$ cat src/rtl/uart_pkg.sv
`default_nettype none
// ============================================================================
//  Module      : uart_pkg
//  Description : Shared UART definitions: mux select codes, transmitter state
//                encoding, line levels and a state-to-select helper.
//  Revision    : 1.0 - initial release
// ============================================================================
package uart_pkg;

    // Select codes understood by uart_mux
    localparam logic [1:0] SEL_START  = 2'b00;
    localparam logic [1:0] SEL_DATA   = 2'b01;
    localparam logic [1:0] SEL_PARITY = 2'b10;
    localparam logic [1:0] SEL_STOP   = 2'b11;

    // Transmitter state encoding
    localparam logic [2:0] ST_IDLE    = 3'd0;
    localparam logic [2:0] ST_START   = 3'd1;
    localparam logic [2:0] ST_DATA    = 3'd2;
    localparam logic [2:0] ST_PARITY  = 3'd3;
    localparam logic [2:0] ST_STOP    = 3'd4;

    // Line levels
    localparam logic LINE_IDLE   = 1'b1;
    localparam logic START_LEVEL = 1'b0;

    typedef enum logic [2:0] {
        S_IDLE   = ST_IDLE,
        S_START  = ST_START,
        S_DATA   = ST_DATA,
        S_PARITY = ST_PARITY,
        S_STOP   = ST_STOP
    } tx_state_e;

    // Mux select code driven while in a given state; IDLE shares the stop
    // code so the line rests high.
    function automatic logic [1:0] state_to_sel(input tx_state_e st);
        logic [1:0] sel;
        sel = SEL_STOP;
        case (st)
            S_START:  sel = SEL_START;
            S_DATA:   sel = SEL_DATA;
            S_PARITY: sel = SEL_PARITY;
            default:  sel = SEL_STOP;
        endcase
        return sel;
    endfunction

endpackage
`default_nettype wire

$ cat src/rtl/uart_tx_ctrl_if.sv
`default_nettype none
// ============================================================================
//  Module      : uart_tx_ctrl_if
//  Description : Host-side handshake plus mux-side bit outputs of the UART
//                transmit sequencer. The sequencer uses the slave modport.
//  Revision    : 1.0 - initial release
// ============================================================================
interface uart_tx_ctrl_if #(
    parameter int DATA_BITS = 8
);
    logic                 tx_start;
    logic [DATA_BITS-1:0] tx_data;
    logic                 parity_en;
    logic                 parity_odd;
    logic                 tx_ready;
    logic                 tx_busy;
    logic                 tx_done;
    logic [1:0]           select_bit;
    logic                 data_bit;
    logic                 parity_bit;
    logic                 start_bit;
    logic                 stop_bit;

    modport master (
        output tx_start, tx_data, parity_en, parity_odd,
        input  tx_ready, tx_busy, tx_done,
        input  select_bit, data_bit, parity_bit, start_bit, stop_bit
    );

    modport slave (
        input  tx_start, tx_data, parity_en, parity_odd,
        output tx_ready, tx_busy, tx_done,
        output select_bit, data_bit, parity_bit, start_bit, stop_bit
    );
endinterface
`default_nettype wire

$ cat src/rtl/uart_baud_cnt.sv
`default_nettype none
// ============================================================================
//  Module      : uart_baud_cnt
//  Description : Bit-period counter, 0..CLKS_PER_BIT-1 with rollover,
//                synchronous clear and a bit_end flag on the last count.
//  Revision    : 1.0 - initial release
// ============================================================================
module uart_baud_cnt #(
    parameter int CLKS_PER_BIT = 16,
    parameter int CNT_W        = (CLKS_PER_BIT > 1) ? $clog2(CLKS_PER_BIT) : 1
) (
    input  wire logic             clk,
    input  wire logic             rst,
    input  wire logic             clear_i,
    input  wire logic             en_i,
    output logic      [CNT_W-1:0] cnt_o,
    output logic                  bit_end_o
);

    localparam logic [CNT_W-1:0] CNT_LAST = CNT_W'(CLKS_PER_BIT - 1);

    logic [CNT_W-1:0] cnt_q;
    logic [CNT_W-1:0] cnt_d;

    // Next count: clear wins, otherwise count and wrap at the last cycle
    always_comb begin
        cnt_d = cnt_q;
        if (clear_i) begin
            cnt_d = '0;
        end else if (en_i) begin
            if (cnt_q == CNT_LAST) begin
                cnt_d = '0;
            end else begin
                cnt_d = cnt_q + 1'b1;
            end
        end
    end

    // Count register
    always_ff @(posedge clk) begin
        if (rst) begin
            cnt_q <= '0;
        end else begin
            cnt_q <= cnt_d;
        end
    end

    assign cnt_o     = cnt_q;
    assign bit_end_o = en_i && (cnt_q == CNT_LAST);

endmodule
`default_nettype wire

$ cat src/rtl/uart_tx_ctrl.sv
`default_nettype none
// ============================================================================
//  Module      : uart_tx_ctrl
//  Description : UART transmit sequencer. Accepts a byte on a start handshake
//                and steps uart_mux through start, data (LSB first), optional
//                parity and stop bit periods. All outputs are registered.
//  Revision    : 1.0 - initial release
// ============================================================================
module uart_tx_ctrl #(
    parameter int CLKS_PER_BIT = 16,
    parameter int DATA_BITS    = 8
) (
    input  wire logic     clk,
    input  wire logic     rst,
    uart_tx_ctrl_if.slave bus
);
    import uart_pkg::*;

    localparam int             CNT_W    = (CLKS_PER_BIT > 1) ? $clog2(CLKS_PER_BIT) : 1;
    localparam logic [CNT_W-1:0] CNT_PRE_LAST = CNT_W'(CLKS_PER_BIT - 2);
    localparam logic [2:0]     IDX_LAST = 3'(DATA_BITS - 1);

    tx_state_e            state_q,    state_d;
    logic [DATA_BITS-1:0] shift_q,    shift_d;
    logic [2:0]           bit_idx_q,  bit_idx_d;
    logic                 par_en_q,   par_en_d;
    logic                 par_bit_q,  par_bit_d;
    logic                 data_bit_q, data_bit_d;
    logic [1:0]           sel_q,      sel_d;
    logic                 ready_q,    ready_d;
    logic                 busy_q,     busy_d;
    logic                 done_q,     done_d;

    logic [CNT_W-1:0]     baud_cnt;
    logic                 bit_end;
    logic                 cnt_clear;
    logic                 cnt_en;

    // Counter restarts on every state change so each state gets a full period
    assign cnt_en    = (state_q != S_IDLE);
    assign cnt_clear = (state_q == S_IDLE) || (state_d != state_q);

    uart_baud_cnt #(
        .CLKS_PER_BIT (CLKS_PER_BIT),
        .CNT_W        (CNT_W)
    ) u_baud_cnt (
        .clk       (clk),
        .rst       (rst),
        .clear_i   (cnt_clear),
        .en_i      (cnt_en),
        .cnt_o     (baud_cnt),
        .bit_end_o (bit_end)
    );

    // Next-state, datapath and registered-output next values
    always_comb begin
        state_d   = state_q;
        shift_d   = shift_q;
        bit_idx_d = bit_idx_q;
        par_en_d  = par_en_q;
        par_bit_d = par_bit_q;

        case (state_q)
            S_IDLE: begin
                if (bus.tx_start) begin
                    shift_d   = bus.tx_data;
                    par_en_d  = bus.parity_en;
                    par_bit_d = (^bus.tx_data) ^ bus.parity_odd;
                    bit_idx_d = '0;
                    state_d   = S_START;
                end
            end
            S_START: begin
                if (bit_end) begin
                    state_d = S_DATA;
                end
            end
            S_DATA: begin
                if (bit_end) begin
                    shift_d   = shift_q >> 1;
                    bit_idx_d = bit_idx_q + 1'b1;
                    if (bit_idx_q == IDX_LAST) begin
                        bit_idx_d = '0;
                        state_d   = par_en_q ? S_PARITY : S_STOP;
                    end
                end
            end
            S_PARITY: begin
                if (bit_end) begin
                    state_d = S_STOP;
                end
            end
            S_STOP: begin
                if (bit_end) begin
                    state_d = S_IDLE;
                end
            end
            default: begin
                state_d = S_IDLE;
            end
        endcase

        // Outputs follow the next state so they change on the same edge
        sel_d      = state_to_sel(state_d);
        ready_d    = (state_d == S_IDLE);
        busy_d     = (state_d != S_IDLE);
        data_bit_d = (state_d == S_DATA) ? shift_d[0] : 1'b0;
        // One cycle early so the registered pulse lands on the last STOP cycle
        done_d     = (state_q == S_STOP) && (baud_cnt == CNT_PRE_LAST);
    end

    // State, holding registers and registered outputs
    always_ff @(posedge clk) begin
        if (rst) begin
            state_q    <= S_IDLE;
            shift_q    <= '0;
            bit_idx_q  <= '0;
            par_en_q   <= 1'b0;
            par_bit_q  <= 1'b0;
            data_bit_q <= 1'b0;
            sel_q      <= SEL_STOP;
            ready_q    <= 1'b1;
            busy_q     <= 1'b0;
            done_q     <= 1'b0;
        end else begin
            state_q    <= state_d;
            shift_q    <= shift_d;
            bit_idx_q  <= bit_idx_d;
            par_en_q   <= par_en_d;
            par_bit_q  <= par_bit_d;
            data_bit_q <= data_bit_d;
            sel_q      <= sel_d;
            ready_q    <= ready_d;
            busy_q     <= busy_d;
            done_q     <= done_d;
        end
    end

    assign bus.tx_ready   = ready_q;
    assign bus.tx_busy    = busy_q;
    assign bus.tx_done    = done_q;
    assign bus.select_bit = sel_q;
    assign bus.data_bit   = data_bit_q;
    assign bus.parity_bit = par_bit_q;
    assign bus.start_bit  = START_LEVEL;
    assign bus.stop_bit   = LINE_IDLE;

endmodule
`default_nettype wire

$ cat src/flat_wrapper.sv
// flat-port wrapper written by rule: the top's interface ports become plain ports
module uart_tx_ctrl_flat import uart_pkg::*;
#(
    parameter int CLKS_PER_BIT = 16,
    parameter int DATA_BITS    = 8
)
  (clk, rst, bus_tx_start, bus_tx_data, bus_parity_en, bus_parity_odd, bus_tx_ready, bus_tx_busy, bus_tx_done, bus_select_bit, bus_data_bit, bus_parity_bit, bus_start_bit, bus_stop_bit);
  uart_tx_ctrl_if #(.DATA_BITS(DATA_BITS)) bus_i ();
  input  wire logic clk;
  input  wire logic rst;
  input wire logic [$bits(bus_i.tx_start)-1:0] bus_tx_start;
  input wire logic [$bits(bus_i.tx_data)-1:0] bus_tx_data;
  input wire logic [$bits(bus_i.parity_en)-1:0] bus_parity_en;
  input wire logic [$bits(bus_i.parity_odd)-1:0] bus_parity_odd;
  output wire logic [$bits(bus_i.tx_ready)-1:0] bus_tx_ready;
  output wire logic [$bits(bus_i.tx_busy)-1:0] bus_tx_busy;
  output wire logic [$bits(bus_i.tx_done)-1:0] bus_tx_done;
  output wire logic [$bits(bus_i.select_bit)-1:0] bus_select_bit;
  output wire logic [$bits(bus_i.data_bit)-1:0] bus_data_bit;
  output wire logic [$bits(bus_i.parity_bit)-1:0] bus_parity_bit;
  output wire logic [$bits(bus_i.start_bit)-1:0] bus_start_bit;
  output wire logic [$bits(bus_i.stop_bit)-1:0] bus_stop_bit;
  assign bus_i.tx_start = bus_tx_start;
  assign bus_i.tx_data = bus_tx_data;
  assign bus_i.parity_en = bus_parity_en;
  assign bus_i.parity_odd = bus_parity_odd;
  assign bus_tx_ready = bus_i.tx_ready;
  assign bus_tx_busy = bus_i.tx_busy;
  assign bus_tx_done = bus_i.tx_done;
  assign bus_select_bit = bus_i.select_bit;
  assign bus_data_bit = bus_i.data_bit;
  assign bus_parity_bit = bus_i.parity_bit;
  assign bus_start_bit = bus_i.start_bit;
  assign bus_stop_bit = bus_i.stop_bit;
  uart_tx_ctrl #(.CLKS_PER_BIT(CLKS_PER_BIT), .DATA_BITS(DATA_BITS)) u_core (.clk(clk), .rst(rst), .bus(bus_i));
endmodule
$ cat config.mk
export PLATFORM = ihp-sg13g2
export DESIGN_NAME = uart_tx_ctrl_flat
export DESIGN_NICKNAME = d
export VERILOG_FILES = /design/src/rtl/uart_pkg.sv /design/src/rtl/uart_tx_ctrl_if.sv /design/src/rtl/uart_baud_cnt.sv /design/src/rtl/uart_tx_ctrl.sv /design/src/flat_wrapper.sv
export SDC_FILE = /design/constraint.sdc
export NUM_CORES = 1
export LEC_CHECK = 0
export ABC_AREA = 1
export BUFFER_PORTS_ARGS = -buffer_cell sg13g2_buf_2
export CAP_MARGIN = 20
export CORE_MARGIN = 20
export CORE_UTILIZATION = 50
export CTS_CLUSTER_SIZE = 8
export DETAILED_ROUTE_END_ITERATION = 7
export PLACE_DENSITY = 0.76
export SLEW_MARGIN = 20
export SYNTH_ARGS = -nofsm -noshare
export SYNTH_HDL_FRONTEND = slang
export SYNTH_HIERARCHICAL = 1
export SYNTH_SLANG_ARGS = --single-unit
$ cat constraint.sdc
create_clock -name clk -period 1.4 [get_ports clk]
set_input_delay 0.14 -clock clk [delete_from_list [all_inputs] [get_ports clk]]
set_output_delay 0.14 -clock clk [all_outputs]
set_load 0.01 [all_outputs]
[Word level (Yosys, flattened, before mapping)]
Cells that the tools add are included.
Storage, ports and cells
  output and inout port bits: 9
  bits in registers: 26
  input port bits: 13
Operators by class
  eq/ne operators: 13
  muxes and demuxes: 17
  add/sub/neg operators: 2
  bitwise operators: 2
  reduce and logical (&&, ||, !) cells: 13
Operators by type and width (number)
  $mux 3: 10
  $mux 8: 2
  $pmux 8 s2: 1
  $pmux 3 s5: 1
  $eq 3x2->1 const B: 4
  $eq 4x4->1 const B: 2
  $reduce_xor 8->1: 1
  $eq 3x1->1 const B: 2
  $eq 3x3->1 const B: 2
  $logic_not 3->1: 2
  $pmux 2 s3: 1
  $pmux 3 s2: 1
  $reduce_bool 3->1: 2
  $add 4x1->4 const B: 1
  $mux 4: 1
  $reduce_or 2->1: 2
  $add 3x1->3 const B: 1
  $ne 3x3->1: 1
  $reduce_and 3->1: 1
  $logic_and 1x1->1: 2
  $ne 2x1->1 const B: 1
  $ne 2x2->1 const B: 1
  $reduce_and 2->1: 1
  $reduce_bool 2->1: 1
  3 further kinds: 3

[Longest topological paths before layout]
Gate-level depths: netlist (run 1).
  depth in word-level cells: 7
  gate-level depth with buffers: 16
  gate-level depth less buffers: 16

[Cells and area by module]
Netlist (run 1), hierarchy kept.
By module, submodules not included
  uart_tx_ctrl: seq. area each 1077.8 um2, cells each 141, area each 2149.8 um2, instances 1
  uart_baud_cnt: seq. area each 196.0 um2, cells each 23, area each 359.3 um2, instances 1

[Worst setup path before layout (run 1)]
No wires, ideal clock.
  path type: register -> register
  start: register u_core.state_q[2]
  end: register u_core.u_baud_cnt.cnt_q[1] (netlist: u_core/u_baud_cnt/cnt_o[1])
  setup slack: -0.114 ns
  setup time: 0.129 ns
  required time: 1.271 ns
  arrival time: 1.385 ns
  path buffers: 0
  cell stages (with the launch flop): 17
  path through: dfrbpq_1 -> inv_1 -> nand2_2 -> nand2_2 -> nor2b_2 -> nand3_1 -> inv_1 -> inv_1 -> nor3_1 -> a22oi_1 -> nand2_1 -> nand2_1 -> nor2_1 -> nand3_1 -> nor2_1 -> inv_1 -> nor3_1
On the way
  longest elaborated chain between the ends: 7
RTL lines
  from (decl): line uart_tx_ctrl.sv:23  | tx_state_e state_q, state_d;
  from (signal assigned): line uart_tx_ctrl.sv:126  | state_q <= state_d;
  $reduce_bool 3->1 (*): line uart_tx_ctrl.sv:40  | assign cnt_en = (state_q != S_IDLE);
  via u_core.cnt_en: line uart_tx_ctrl.sv:37  | logic cnt_en;
  $logic_and 1x1->1 (*): line uart_baud_cnt.sv:49  | assign bit_end_o = en_i && (cnt_q == CNT_LAST);
  via u_core.bit_end: line uart_tx_ctrl.sv:35  | logic bit_end;
  $mux 3, on equally long branches
  $pmux 3 s5 (*): line uart_tx_ctrl.sv:63  | case (state_q)
  $ne 3x3->1 (*): line uart_tx_ctrl.sv:41  | assign cnt_clear = (state_q == S_IDLE) || (state_d != state_q);
  $logic_or 1x1->1 (*): line uart_tx_ctrl.sv:41
  via u_core.cnt_clear: line uart_tx_ctrl.sv:36  | logic cnt_clear;
  $reduce_or 2->1 (no line) (*)
  to (signal assigned): line uart_baud_cnt.sv:44  | cnt_q <= cnt_d;
  to (decl): line uart_baud_cnt.sv:22  | logic [CNT_W-1:0] cnt_q;
Mark *: on every way through the listed nets, which the timed path passes. The rest lies on a longest branch.
A chain may end at the register's enable or synchronous reset.

[Final worst setup path (run 1)]
Same ends and word-level chain as after synthesis.

==> metrics.txt, run 1 <==
status=finished, violations left; failing checks=setup timing; Slew Limit Fails=0; Via-to-Cell Ratio=5.14; max-fanout violation count=0; Metal2 wire length=2390 µm; placer congestion estimate=0.474; Avg WL per Cell=18.0 µm; synth cell count leaders=26 x dfrbpq_1, 23 x nand2_1, 18 x inv_1; worst reg-to-reg setup slack=-0.02 ns; area of the core=4800 µm²; vias=1,167; Sw Ratio=16.5%; Tapcells=0; Most common cell on crit path=inv_2; clock share of power=20.2%; share of the synthesized area in the top cell type=50.8%; # nets final=239; crit share post-route=101%; GRT overflow=0; Port Buffers=19; register area=1280 µm²; Power Dens Cells=481 nW/µm²; largest fanout on the critical path=4; Top FF cell, synth=dfrbpq_1; first-pass GRT wire length=6800 µm; Max-Cap Viols=0; Initial Util=52.3%; Crit path depth=16; ant diodes=0; final setup vio count=1; CP Cell Sequence=inv_2, nand2_2, nand2_2, nor2b_2, nand3_1, inv_2, inv_2, nor3_2, a22oi_1, nand2_1, nand2_2, nor2_2, nand3_1, nor2_2, inv_2, nor3_2; post-layout worst setup margin=-0.0150 ns; DRT Pass-1 Iters=4; CTS tree=built; mapped cell area=2510 µm²; hold-fix buffers at CTS=0; post-route DRC violation count=0; Fill cells=271; Top Metal Used=Metal4; Worst Tran Pin Value=0.223 ns; Hold Path Cell Cnt=3; f_max=707 MHz; Detail Route Metal3 WL=1600 µm; DRT iter0 DRCs=46; Clk pin slew, worst setup/hold paths=0.05 ns; clock root buffer=buf_4; mean area per synthesized cell=15.3 µm²; post-route ant nets=0; row count=18; Die X=111 µm; Hold Crit Class=primary input to flop; die area=12,300 µm²; max_slew headroom=91.1%; final core occ=64.2%; Yosys reg bits=26; register area share after synthesis=50.8%; Buf+Inv Stages, Crit Path=4; Crit. End Element=flop; Peak VDD IR=0.00690 V; Fin Setup TNS=-0.0150 ns; initial antenna violation count=0; max incr delay on CP=0.19 ns; Setup CP Type=flop to flop; Synth area leader=dfrbpq_1; TritonCTS buffer count=5; Top Ports=22; Internal=1.24 mW; Seq pwr share=70.4%; Worst-Skew Late Latency=0.20 ns; vias in the first global route=1,202; RSZ-0062 raised after global routing=true; post-synthesis cell type count=29; Final Hold Vio Count=0; minimum clock period=1.42 ns; Logic pwr share=9.4%; area of the multi-input gates=1090 µm²; Mapped Cells=164; Yosys warning count=5; Worst path top cell family by delay=simple AND/OR/NAND/NOR gates; worst hold slack=0.109 ns; total wire length=4080 µm; Clock Tree Buf Depth=2; Metal4 wire len=85 µm; DIE HEIGHT=111 µm; Area Growth Syn to Fin=22.8%; total power=1.48 mW; Critical Path Slowest Stage Cell=dfrbpq_2; Setup crit start kind=flop; DPL Wire Length=3200 µm; NetSw=244 µW; gr usage total=4.95%; Worst Reg-to-Reg Cells=16; Worst Path Required=1.46 ns; share of layout cells above drive strength 1=25.1%; top cells by area, synth=dfrbpq_1 51%, nand2_1 6.7%, nor2_1 4.3%; number of clock sinks=26; H-tree lvl count=2; largest net degree at the start of global routing=9; CP arrival=1.48 ns; P_leak=118 nW; pre-CTS setup slack=-0.0288 ns; count leader, synth=dfrbpq_1; clock skew=0.00248 ns
flip-flops by register name, summed over array words and instances (netlist names), 2 cells and up:
| name | flops |
|---|---|
| u_core/shift_q | 8 |
| u_core/state_q | 3 |
| u_core/bit_idx_q | 3 |
| u_core/bus.select_bit | 2 |
| u_core/u_baud_cnt/cnt_o | 4 |
worst paths after layout:
check | from | end
setup / recovery | u_core/state_q[2]$_SDFF_PP0_ | u_core/u_baud_cnt/cnt_o[1]$_SDFFE_PP0P_
hold / removal | bus_parity_en | u_core/par_en_q$_SDFFE_PP0P_
setup reg to reg | u_core/state_q[2]$_SDFF_PP0_ | u_core/u_baud_cnt/cnt_o[1]$_SDFFE_PP0P_
hold reg to reg | u_core/state_q[2]$_SDFF_PP0_ | u_core/bus.tx_done$_SDFF_PP0_
worst min-delay path, cell delays in order:
cell and delay [ns]:
buf_2 0.06, inv_1 0.03, a21oi_1 0.05
area by class of cell:
class / instances / area share [%]
Sequential cell: 26 / 41.5
Inverter: 21 / 4.36
Tie cell: 28 / 6.60
Clock inverter: 2 / 0.353
Clock buffer: 6 / 2.59
Multi-Input combinational cell: 110 / 35.5
Timing Repair Buffer: 34 / 9.19
placed cells by master, fill, tap and decap left out, types with 2 or more instances in the layout:
cell and n:
a21oi_1 11, a22oi_1 8, buf_1 15, buf_2 20, buf_4 5, dfrbpq_1 24
dfrbpq_2 2, inv_1 16, inv_2 5, inv_4 2, nand2_1 22, nand2_2 6
nand2b_1 3, nand3_1 8, nor2_1 12, nor2_2 5, nor2b_1 4, nor2b_2 4
nor3_1 5, nor3_2 5, o21ai_1 4, tiehi 27, xnor2_1 5, xor2_1 2
cells by family after synthesis:
kind of cell	share of synthesized area [%]
AND/OR/NAND/NOR	28.6
flip-flops	50.8
buffers and inverters	6.29
AO/OA/AOI/OAI	9.46
XOR/XNOR	4.05
other	0.868
routing by layer:
metal / vias up / global-route usage, %
Metal5: - / 0
Metal4: 0 / 0
Metal3: 18 / 6.95
Metal2: 503 / 13.8
Metal1: 646 / -
power groups by stage:
stage | Sequential, mW | Clock, mW | Combinational [mW]
2_1_floorplan | 1.06 | 0 | 0.0880
3_3_place_gp | 1.05 | 0 | 0.133
3_5_place_dp | 1.06 | 0 | 0.137
4_1_cts | 1.04 | 0.311 | 0.138
5_1_grt | 1.04 | 0.337 | 0.157
6_report | 1.04 | 0.299 | 0.139
stage by stage:
| stage | instances | instance area [µm²] |
|---|---|---|
| 4_1_cts | 225 | 3050 |
| 2_1_floorplan | 189 | 2710 |
| 3_3_place_gp | 215 | 2940 |
| 5_1_grt | 227 | 3080 |
| 3_5_place_dp | 215 | 2940 |
| 6_report | 227 | 3080 |
what timing repair did:
action | CTS | global route
hold endpoints to repair | 0 | 0
gates cloned | 0 | 0
endpoints found under the setup margin | 2 | 9
resized for setup | 2 | 4
pin swaps | 3 | 5
setup buffers | 2 | 2
(Power assumes the default switching activity.)
==> run 2: changes to the inputs <==
--- a/config.mk
+++ b/config.mk
@@ -5,10 +5,9 @@
 export SDC_FILE = /design/constraint.sdc
 export NUM_CORES = 1
 export LEC_CHECK = 0
-export ABC_AREA = 1
 export BUFFER_PORTS_ARGS = -buffer_cell sg13g2_buf_2
 export CAP_MARGIN = 20
-export CORE_MARGIN = 20
+export CORE_MARGIN = 30
 export CORE_UTILIZATION = 50
 export CTS_CLUSTER_SIZE = 8
 export DETAILED_ROUTE_END_ITERATION = 7
==> constraint.sdc (replaced) <==
create_clock -name clk -period 1.2 [get_ports clk]
set_input_delay 0.12 -clock clk [delete_from_list [all_inputs] [get_ports clk]]
set_output_delay 0.12 -clock clk [all_outputs]
set_load 0.01 [all_outputs]
==> metrics.txt, run 2 <==
total wire length=4550 µm; f_max=780 MHz; register area=1280 µm²; max reg flops=8; reg2reg start=u_core/state_q[2]$_SDFF_PP0_; ant diodes=0; largest fanout on the critical path=4; mapped cell area=2510 µm²; pre-CTS setup slack=-0.112 ns; Fill cells=253; R2R Path End=u_core/u_baud_cnt/cnt_o[1]$_SDFFE_PP0P_; initial antenna violation count=0; DRT iter0 DRCs=46; Power Dens Cells=552 nW/µm²; post-synthesis cell type count=31; Mapped Cells=147; Crit. End Element=flop; status=finished, violations left; max_slew headroom=92.0%; vias in the first global route=1,124; Final Hold Vio Count=0; Clk pin slew, worst setup/hold paths=0.05 ns; first-pass GRT wire length=6780 µm; DRT Pass-1 Iters=4; Area Growth Syn to Fin=23.6%; row count=18; minimum clock period=1.28 ns; Yosys reg bits=26; synth cell count leaders=26 x dfrbpq_1, 20 x nand2_1, 13 x a21oi_1; Hold Path Cell Cnt=3; DPL Wire Length=3580 µm; most frequent cells in the layout=27 x tiehi, 25 x buf_2, 24 x dfrbpq_1, 20 x buf_1, 13 x nand2_1; Initial Util=52.4%; largest register by flop count=u_core/shift_q; Hold Crit Class=primary input to flop; area of the core=4800 µm²; count leader, synth=dfrbpq_1; GRT overflow=0; Clock Tree Buf Depth=2; die area=17,100 µm²; top cells by area, synth=dfrbpq_1 51%, nand2_1 5.8%, xnor2_1 5.2%; Die X=131 µm; Crit. Startpoint=u_core/state_q[2]$_SDFF_PP0_; Yosys warning count=5; CP arrival=1.36 ns; max-fanout violation count=0; number of clock sinks=26; Peak VDD IR=0.00349 V; worst reg-to-reg setup slack=-0.08 ns; fin area=3110 µm²; commonest non-fill, non-tap cell in the layout=tiehi; Worst Reg-to-Reg Cells=10; clock root buffer=buf_4; # nets final=230; DIE HEIGHT=131 µm; Worst-Skew Late Latency=0.20 ns; post-route ant nets=0; clock skew=0.00464 ns; P_leak=119 nW; vias=1,182; gr usage total=3.62%; post-route DRC violation count=0; Port Buffers=19; CTS tree=built; final setup vio count=16; Hold Path Origin=bus_parity_en; Setup crit start kind=flop; Min-Delay Endpoint=u_core/par_en_q$_SDFFE_PP0P_; Max-Cap Viols=0; TritonCTS buffer count=5; Avg WL per Cell=21.0 µm; Tapcells=0; Top FF cell, synth=dfrbpq_1; post-layout worst setup margin=-0.0816 ns; Worst Tran Pin Value=0.201 ns; mean area per synthesized cell=17.1 µm²; H-tree lvl count=2; largest net degree at the start of global routing=9; Worst Path Required=1.28 ns; failing checks=setup timing; share of layout cells above drive strength 1=27.6%; RSZ-0062 raised after global routing=true; register area share after synthesis=50.7%; Via-to-Cell Ratio=5.45; crit share post-route=107%; share of the synthesized area in the top cell type=50.7%; Top Ports=22; Setup CP Type=flop to flop; Slew Limit Fails=0; placer congestion estimate=0.496; Synth area leader=dfrbpq_1; DP Area=2900 µm²; area of the multi-input gates=1110 µm²
[run 2: cell types whose count changed in the layout (fill, tap and decap cells not counted), moves of 6 or more]
cell,change
nand2_1,-9
a21oi_2,+6
nor2_1,-8
inv_1,-8
[run 2: cell families (layout without fill, tap and decap cells)]
kind of cell | after synthesis | count (layout) | share of synthesized area (%)
compound gates | 29 | 29 | 11.5
xor+xnor | 12 | 12 | 6.93
buf+inv | 16 | 61 | 7.79
flops | 26 | 26 | 50.7
mux | 1 | 1 | 0.722
other cells | 3 | 28 | 0.866
simple gates | 60 | 60 | 21.6
[run 2: power breakdown]
| group | switching, mW | internal [mW] |
|---|---|---|
| clock | 0.177 | 0.159 |
| combinational | 0.0944 | 0.0665 |
| sequential | 0.0114 | 1.21 |
[run 2: how the worst max path moves through the flow]
stage,end,depth (start not counted)
global route,u_core/shift_q[6]$_SDFFE_PP0P_,10
detailed placement,u_core/u_baud_cnt/cnt_o[0]$_SDFFE_PP0P_,10
global placement,u_core/shift_q[4]$_SDFFE_PP0P_,10
floorplan,u_core/u_baud_cnt/cnt_o[0]$_SDFFE_PP0P_,11
CTS,u_core/u_baud_cnt/cnt_o[2]$_SDFFE_PP0P_,10
finish,u_core/u_baud_cnt/cnt_o[1]$_SDFFE_PP0P_,10
[run 2: routing by layer]
layer	wire length (µm)	share of wire (%)	global-route usage, %
Metal2	2480	54	9.18
Metal3	1880	41	5.61
Metal4	187	4.1	0.105
Metal5	0	0	0
[run 2: critical path: stages, from the launching register on]
cell and delay [ns]:
dfrbpq_2 0.20, nor3_2 0.05, inv_2 0.03, and4_1 0.13
and2_2 0.12, nor2b_2 0.13, nand3b_1 0.11, a21oi_2 0.11
nor3_2 0.06, nor3_2 0.16, nor3_2 0.07
[run 2: cell type report]
| cell class | count | share of cell area [%] |
|---|---|---|
| multi-input cells | 102 | 35.7 |
| clock inverters | 2 | 0.350 |
| inverters | 8 | 1.52 |
| repair buffers | 46 | 12.4 |
| clock buffers | 5 | 2.34 |
| flip-flops and latches | 26 | 41.1 |
| tie cells | 28 | 6.54 |
[run 2: stage by stage]
stage	hold WS, ns	instances	utilization, %	total power, mW	TNS (ns)
floorplan	0.179	172	-	1.33	-0.835
global placement	0.293	205	60.3	1.37	-0.291
detailed placement	0.298	205	60.3	1.38	-1.03
CTS	0.0801	214	63.2	1.72	-0.640
global route	0.0817	217	64.7	1.78	-2.11
finish	0.0914	217	64.7	1.72	-0.862
[run 2: repair_timing]
action                     4_1_cts  5_1_grt
resized for setup               11       14
hold endpoints to repair         0        0
setup buffers                    2        3
pin swaps                       16        2
setup endpoints to repair       17       19
hold buffers                     0        0
cloned                           0        0
==> run 3: changes to the inputs <==
==> constraint.sdc (replaced) <==
create_clock -name clk -period 1.2 [get_ports clk]
set_input_delay 0.06 -clock clk [delete_from_list [all_inputs] [get_ports clk]]
set_output_delay 0.06 -clock clk [all_outputs]
set_load 0.01 [all_outputs]
==> metrics.txt, run 3 (synthesis gave the netlist of run 2 again) <==
CP Capture Point=u_core/u_baud_cnt/cnt_o[3]$_SDFFE_PP0P_; fin area=3080 µm²; GRT overflow=0; final setup vio count=17; minimum clock period=1.32 ns; post-route ant nets=0; Worst Reg-to-Reg Cells=10; Area Growth Syn to Fin=22.6%; DRT Pass-1 Iters=4; Port Buffers=19; Clock Tree Buf Depth=2; reg2reg start=u_core/state_q[0]$_SDFF_PP0_; placed instance count=205; max-fanout violation count=0; total wire length=4390 µm; Worst Tran Pin Value=0.184 ns; RSZ-0062 raised after global routing=true; number of clock sinks=26; Worst-Skew Late Latency=0.19 ns; Die X=131 µm; Setup crit start kind=flop; DP Area=2900 µm²; share of layout cells above drive strength 1=23.5%; TritonCTS buffer count=5; Clk pin slew, worst setup/hold paths=0.05 ns; Metal2 wire length=2430 µm; Hold Path Origin=bus_tx_data[7]; total power=1.71 mW; Top Metal Used=Metal4; Hold Path Cell Cnt=3; die area=17,100 µm²; most frequent cells in the layout=27 x tiehi, 23 x dfrbpq_1, 23 x buf_1, 22 x buf_2, 16 x nand2_1; post-layout worst setup margin=-0.116 ns; Peak VDD IR=0.00306 V; Tapcells=0; commonest non-fill, non-tap cell in the layout=tiehi; H-tree lvl count=2; Via-to-Cell Ratio=5.31; max reg flops=8; Top Ports=22; f_max=760 MHz; Hold Crit Class=primary input to flop; ant diodes=0; Crit. Startpoint=u_core/state_q[0]$_SDFF_PP0_; Max-Cap Viols=0; DIE HEIGHT=131 µm; status=finished, violations left; largest register by flop count=u_core/shift_q; hold-fix buffers at CTS=0; Metal4 wire len=73 µm; DRT iter0 DRCs=72; # nets final=230; clock skew=0.00430 ns; Worst Path Required=1.27 ns; crit share post-route=110%; Fin Setup TNS=-1.22 ns; Crit. End Element=flop; vias=1,152; area of the core=4800 µm²; largest net degree at the start of global routing=9; Power Dens Cells=556 nW/µm²; failing checks=setup timing; Initial Util=52.4%; post-route DRC violation count=0; DPL Wire Length=3520 µm; Detail Route Metal3 WL=1890 µm; placer congestion estimate=0.496; worst hold slack=0.0440 ns; clock root buffer=buf_4; row count=18; Layout Cells excl Fill=217; Avg WL per Cell=20.2 µm; gr usage total=3.61%; initial antenna violation count=0; P_leak=120 nW; CTS tree=built; Final Hold Vio Count=0; R2R Path End=u_core/u_baud_cnt/cnt_o[3]$_SDFFE_PP0P_; Setup CP Type=flop to flop; max_slew headroom=92.7%; first-pass GRT wire length=7030 µm; worst reg-to-reg setup slack=-0.12 ns; CP arrival=1.39 ns; largest fanout on the critical path=4; Slew Limit Fails=0; vias in the first global route=1,184
-- run 3: cell types whose count changed in the layout (fill, tap and decap cells not counted), moves of 2 or more --
cell	change
buf_2	-3
a21oi_2	-2
nand2_2	-3
nand2_1	+3
buf_1	+3
a21oi_1	+2
-- run 3: worst min path at each step --
stage | endpoint | slack [ns]
final | u_core/shift_q[7]$_SDFFE_PP0P_ | 0.04
after global routing | u_core/shift_q[7]$_SDFFE_PP0P_ | 0.04
after CTS | u_core/shift_q[7]$_SDFFE_PP0P_ | 0.04
after detailed placement | u_core/u_baud_cnt/cnt_o[0]$_SDFFE_PP0P_ | 0.25
after global placement | u_core/par_en_q$_SDFFE_PP0P_ | 0.24
after floorplan | u_core/u_baud_cnt/cnt_o[0]$_SDFFE_PP0P_ | 0.12
-- run 3: cell type report --
| cell class | instances | area, µm² |
|---|---|---|
| Inverter | 8 | 45.4 |
| Clock inverter | 2 | 10.9 |
| Fill cell | 251 | 1720 |
| Timing Repair Buffer | 46 | 390 |
| Clock buffer | 5 | 72.6 |
| Tie cell | 28 | 203 |
| Sequential cell | 26 | 1280 |
| Multi-Input combinational cell | 102 | 1080 |
-- run 3: layer usage --
metal / global-route usage, % / up-vias
Metal5: 0 / -
Metal2: 9.41 / 498
Metal3: 5.48 / 23
Metal4: 0 / 0
Metal1: - / 631
-- run 3: repair_timing --
item | CTS | global route
endpoints found under the setup margin | 18 | 20
cloned | 0 | 0
setup buffers | 4 | 1
pin swaps | 12 | 8
resized for setup | 6 | 10
-- run 3: critical path, cell delays in order (launching register included) --
cell	delay, ns
dfrbpq_2	0.20
nor3_2	0.05
inv_2	0.03
and4_1	0.15
and2_2	0.13
nor2b_2	0.14
nand3b_1	0.14
a21oi_2	0.11
nor3_2	0.05
nor3_2	0.14
nor3_1	0.07
-- run 3: through the flow --
step / utilization, % / setup WS [ns]
after floorplan: - / -0.146
after global placement: 60.3 / -0.0363
after detailed placement: 60.3 / -0.119
after CTS: 63.0 / -0.0687
after global routing: 64.2 / -0.161
final: 64.2 / -0.116
-- run 3: where the power goes --
part | internal, mW | switching [mW] | total (mW)
Combinational | 0.0704 | 0.0922 | 0.163
Clock | 0.159 | 0.175 | 0.334
Sequential | 1.21 | 0.0113 | 1.22
Total | 1.44 | 0.278 | 1.71
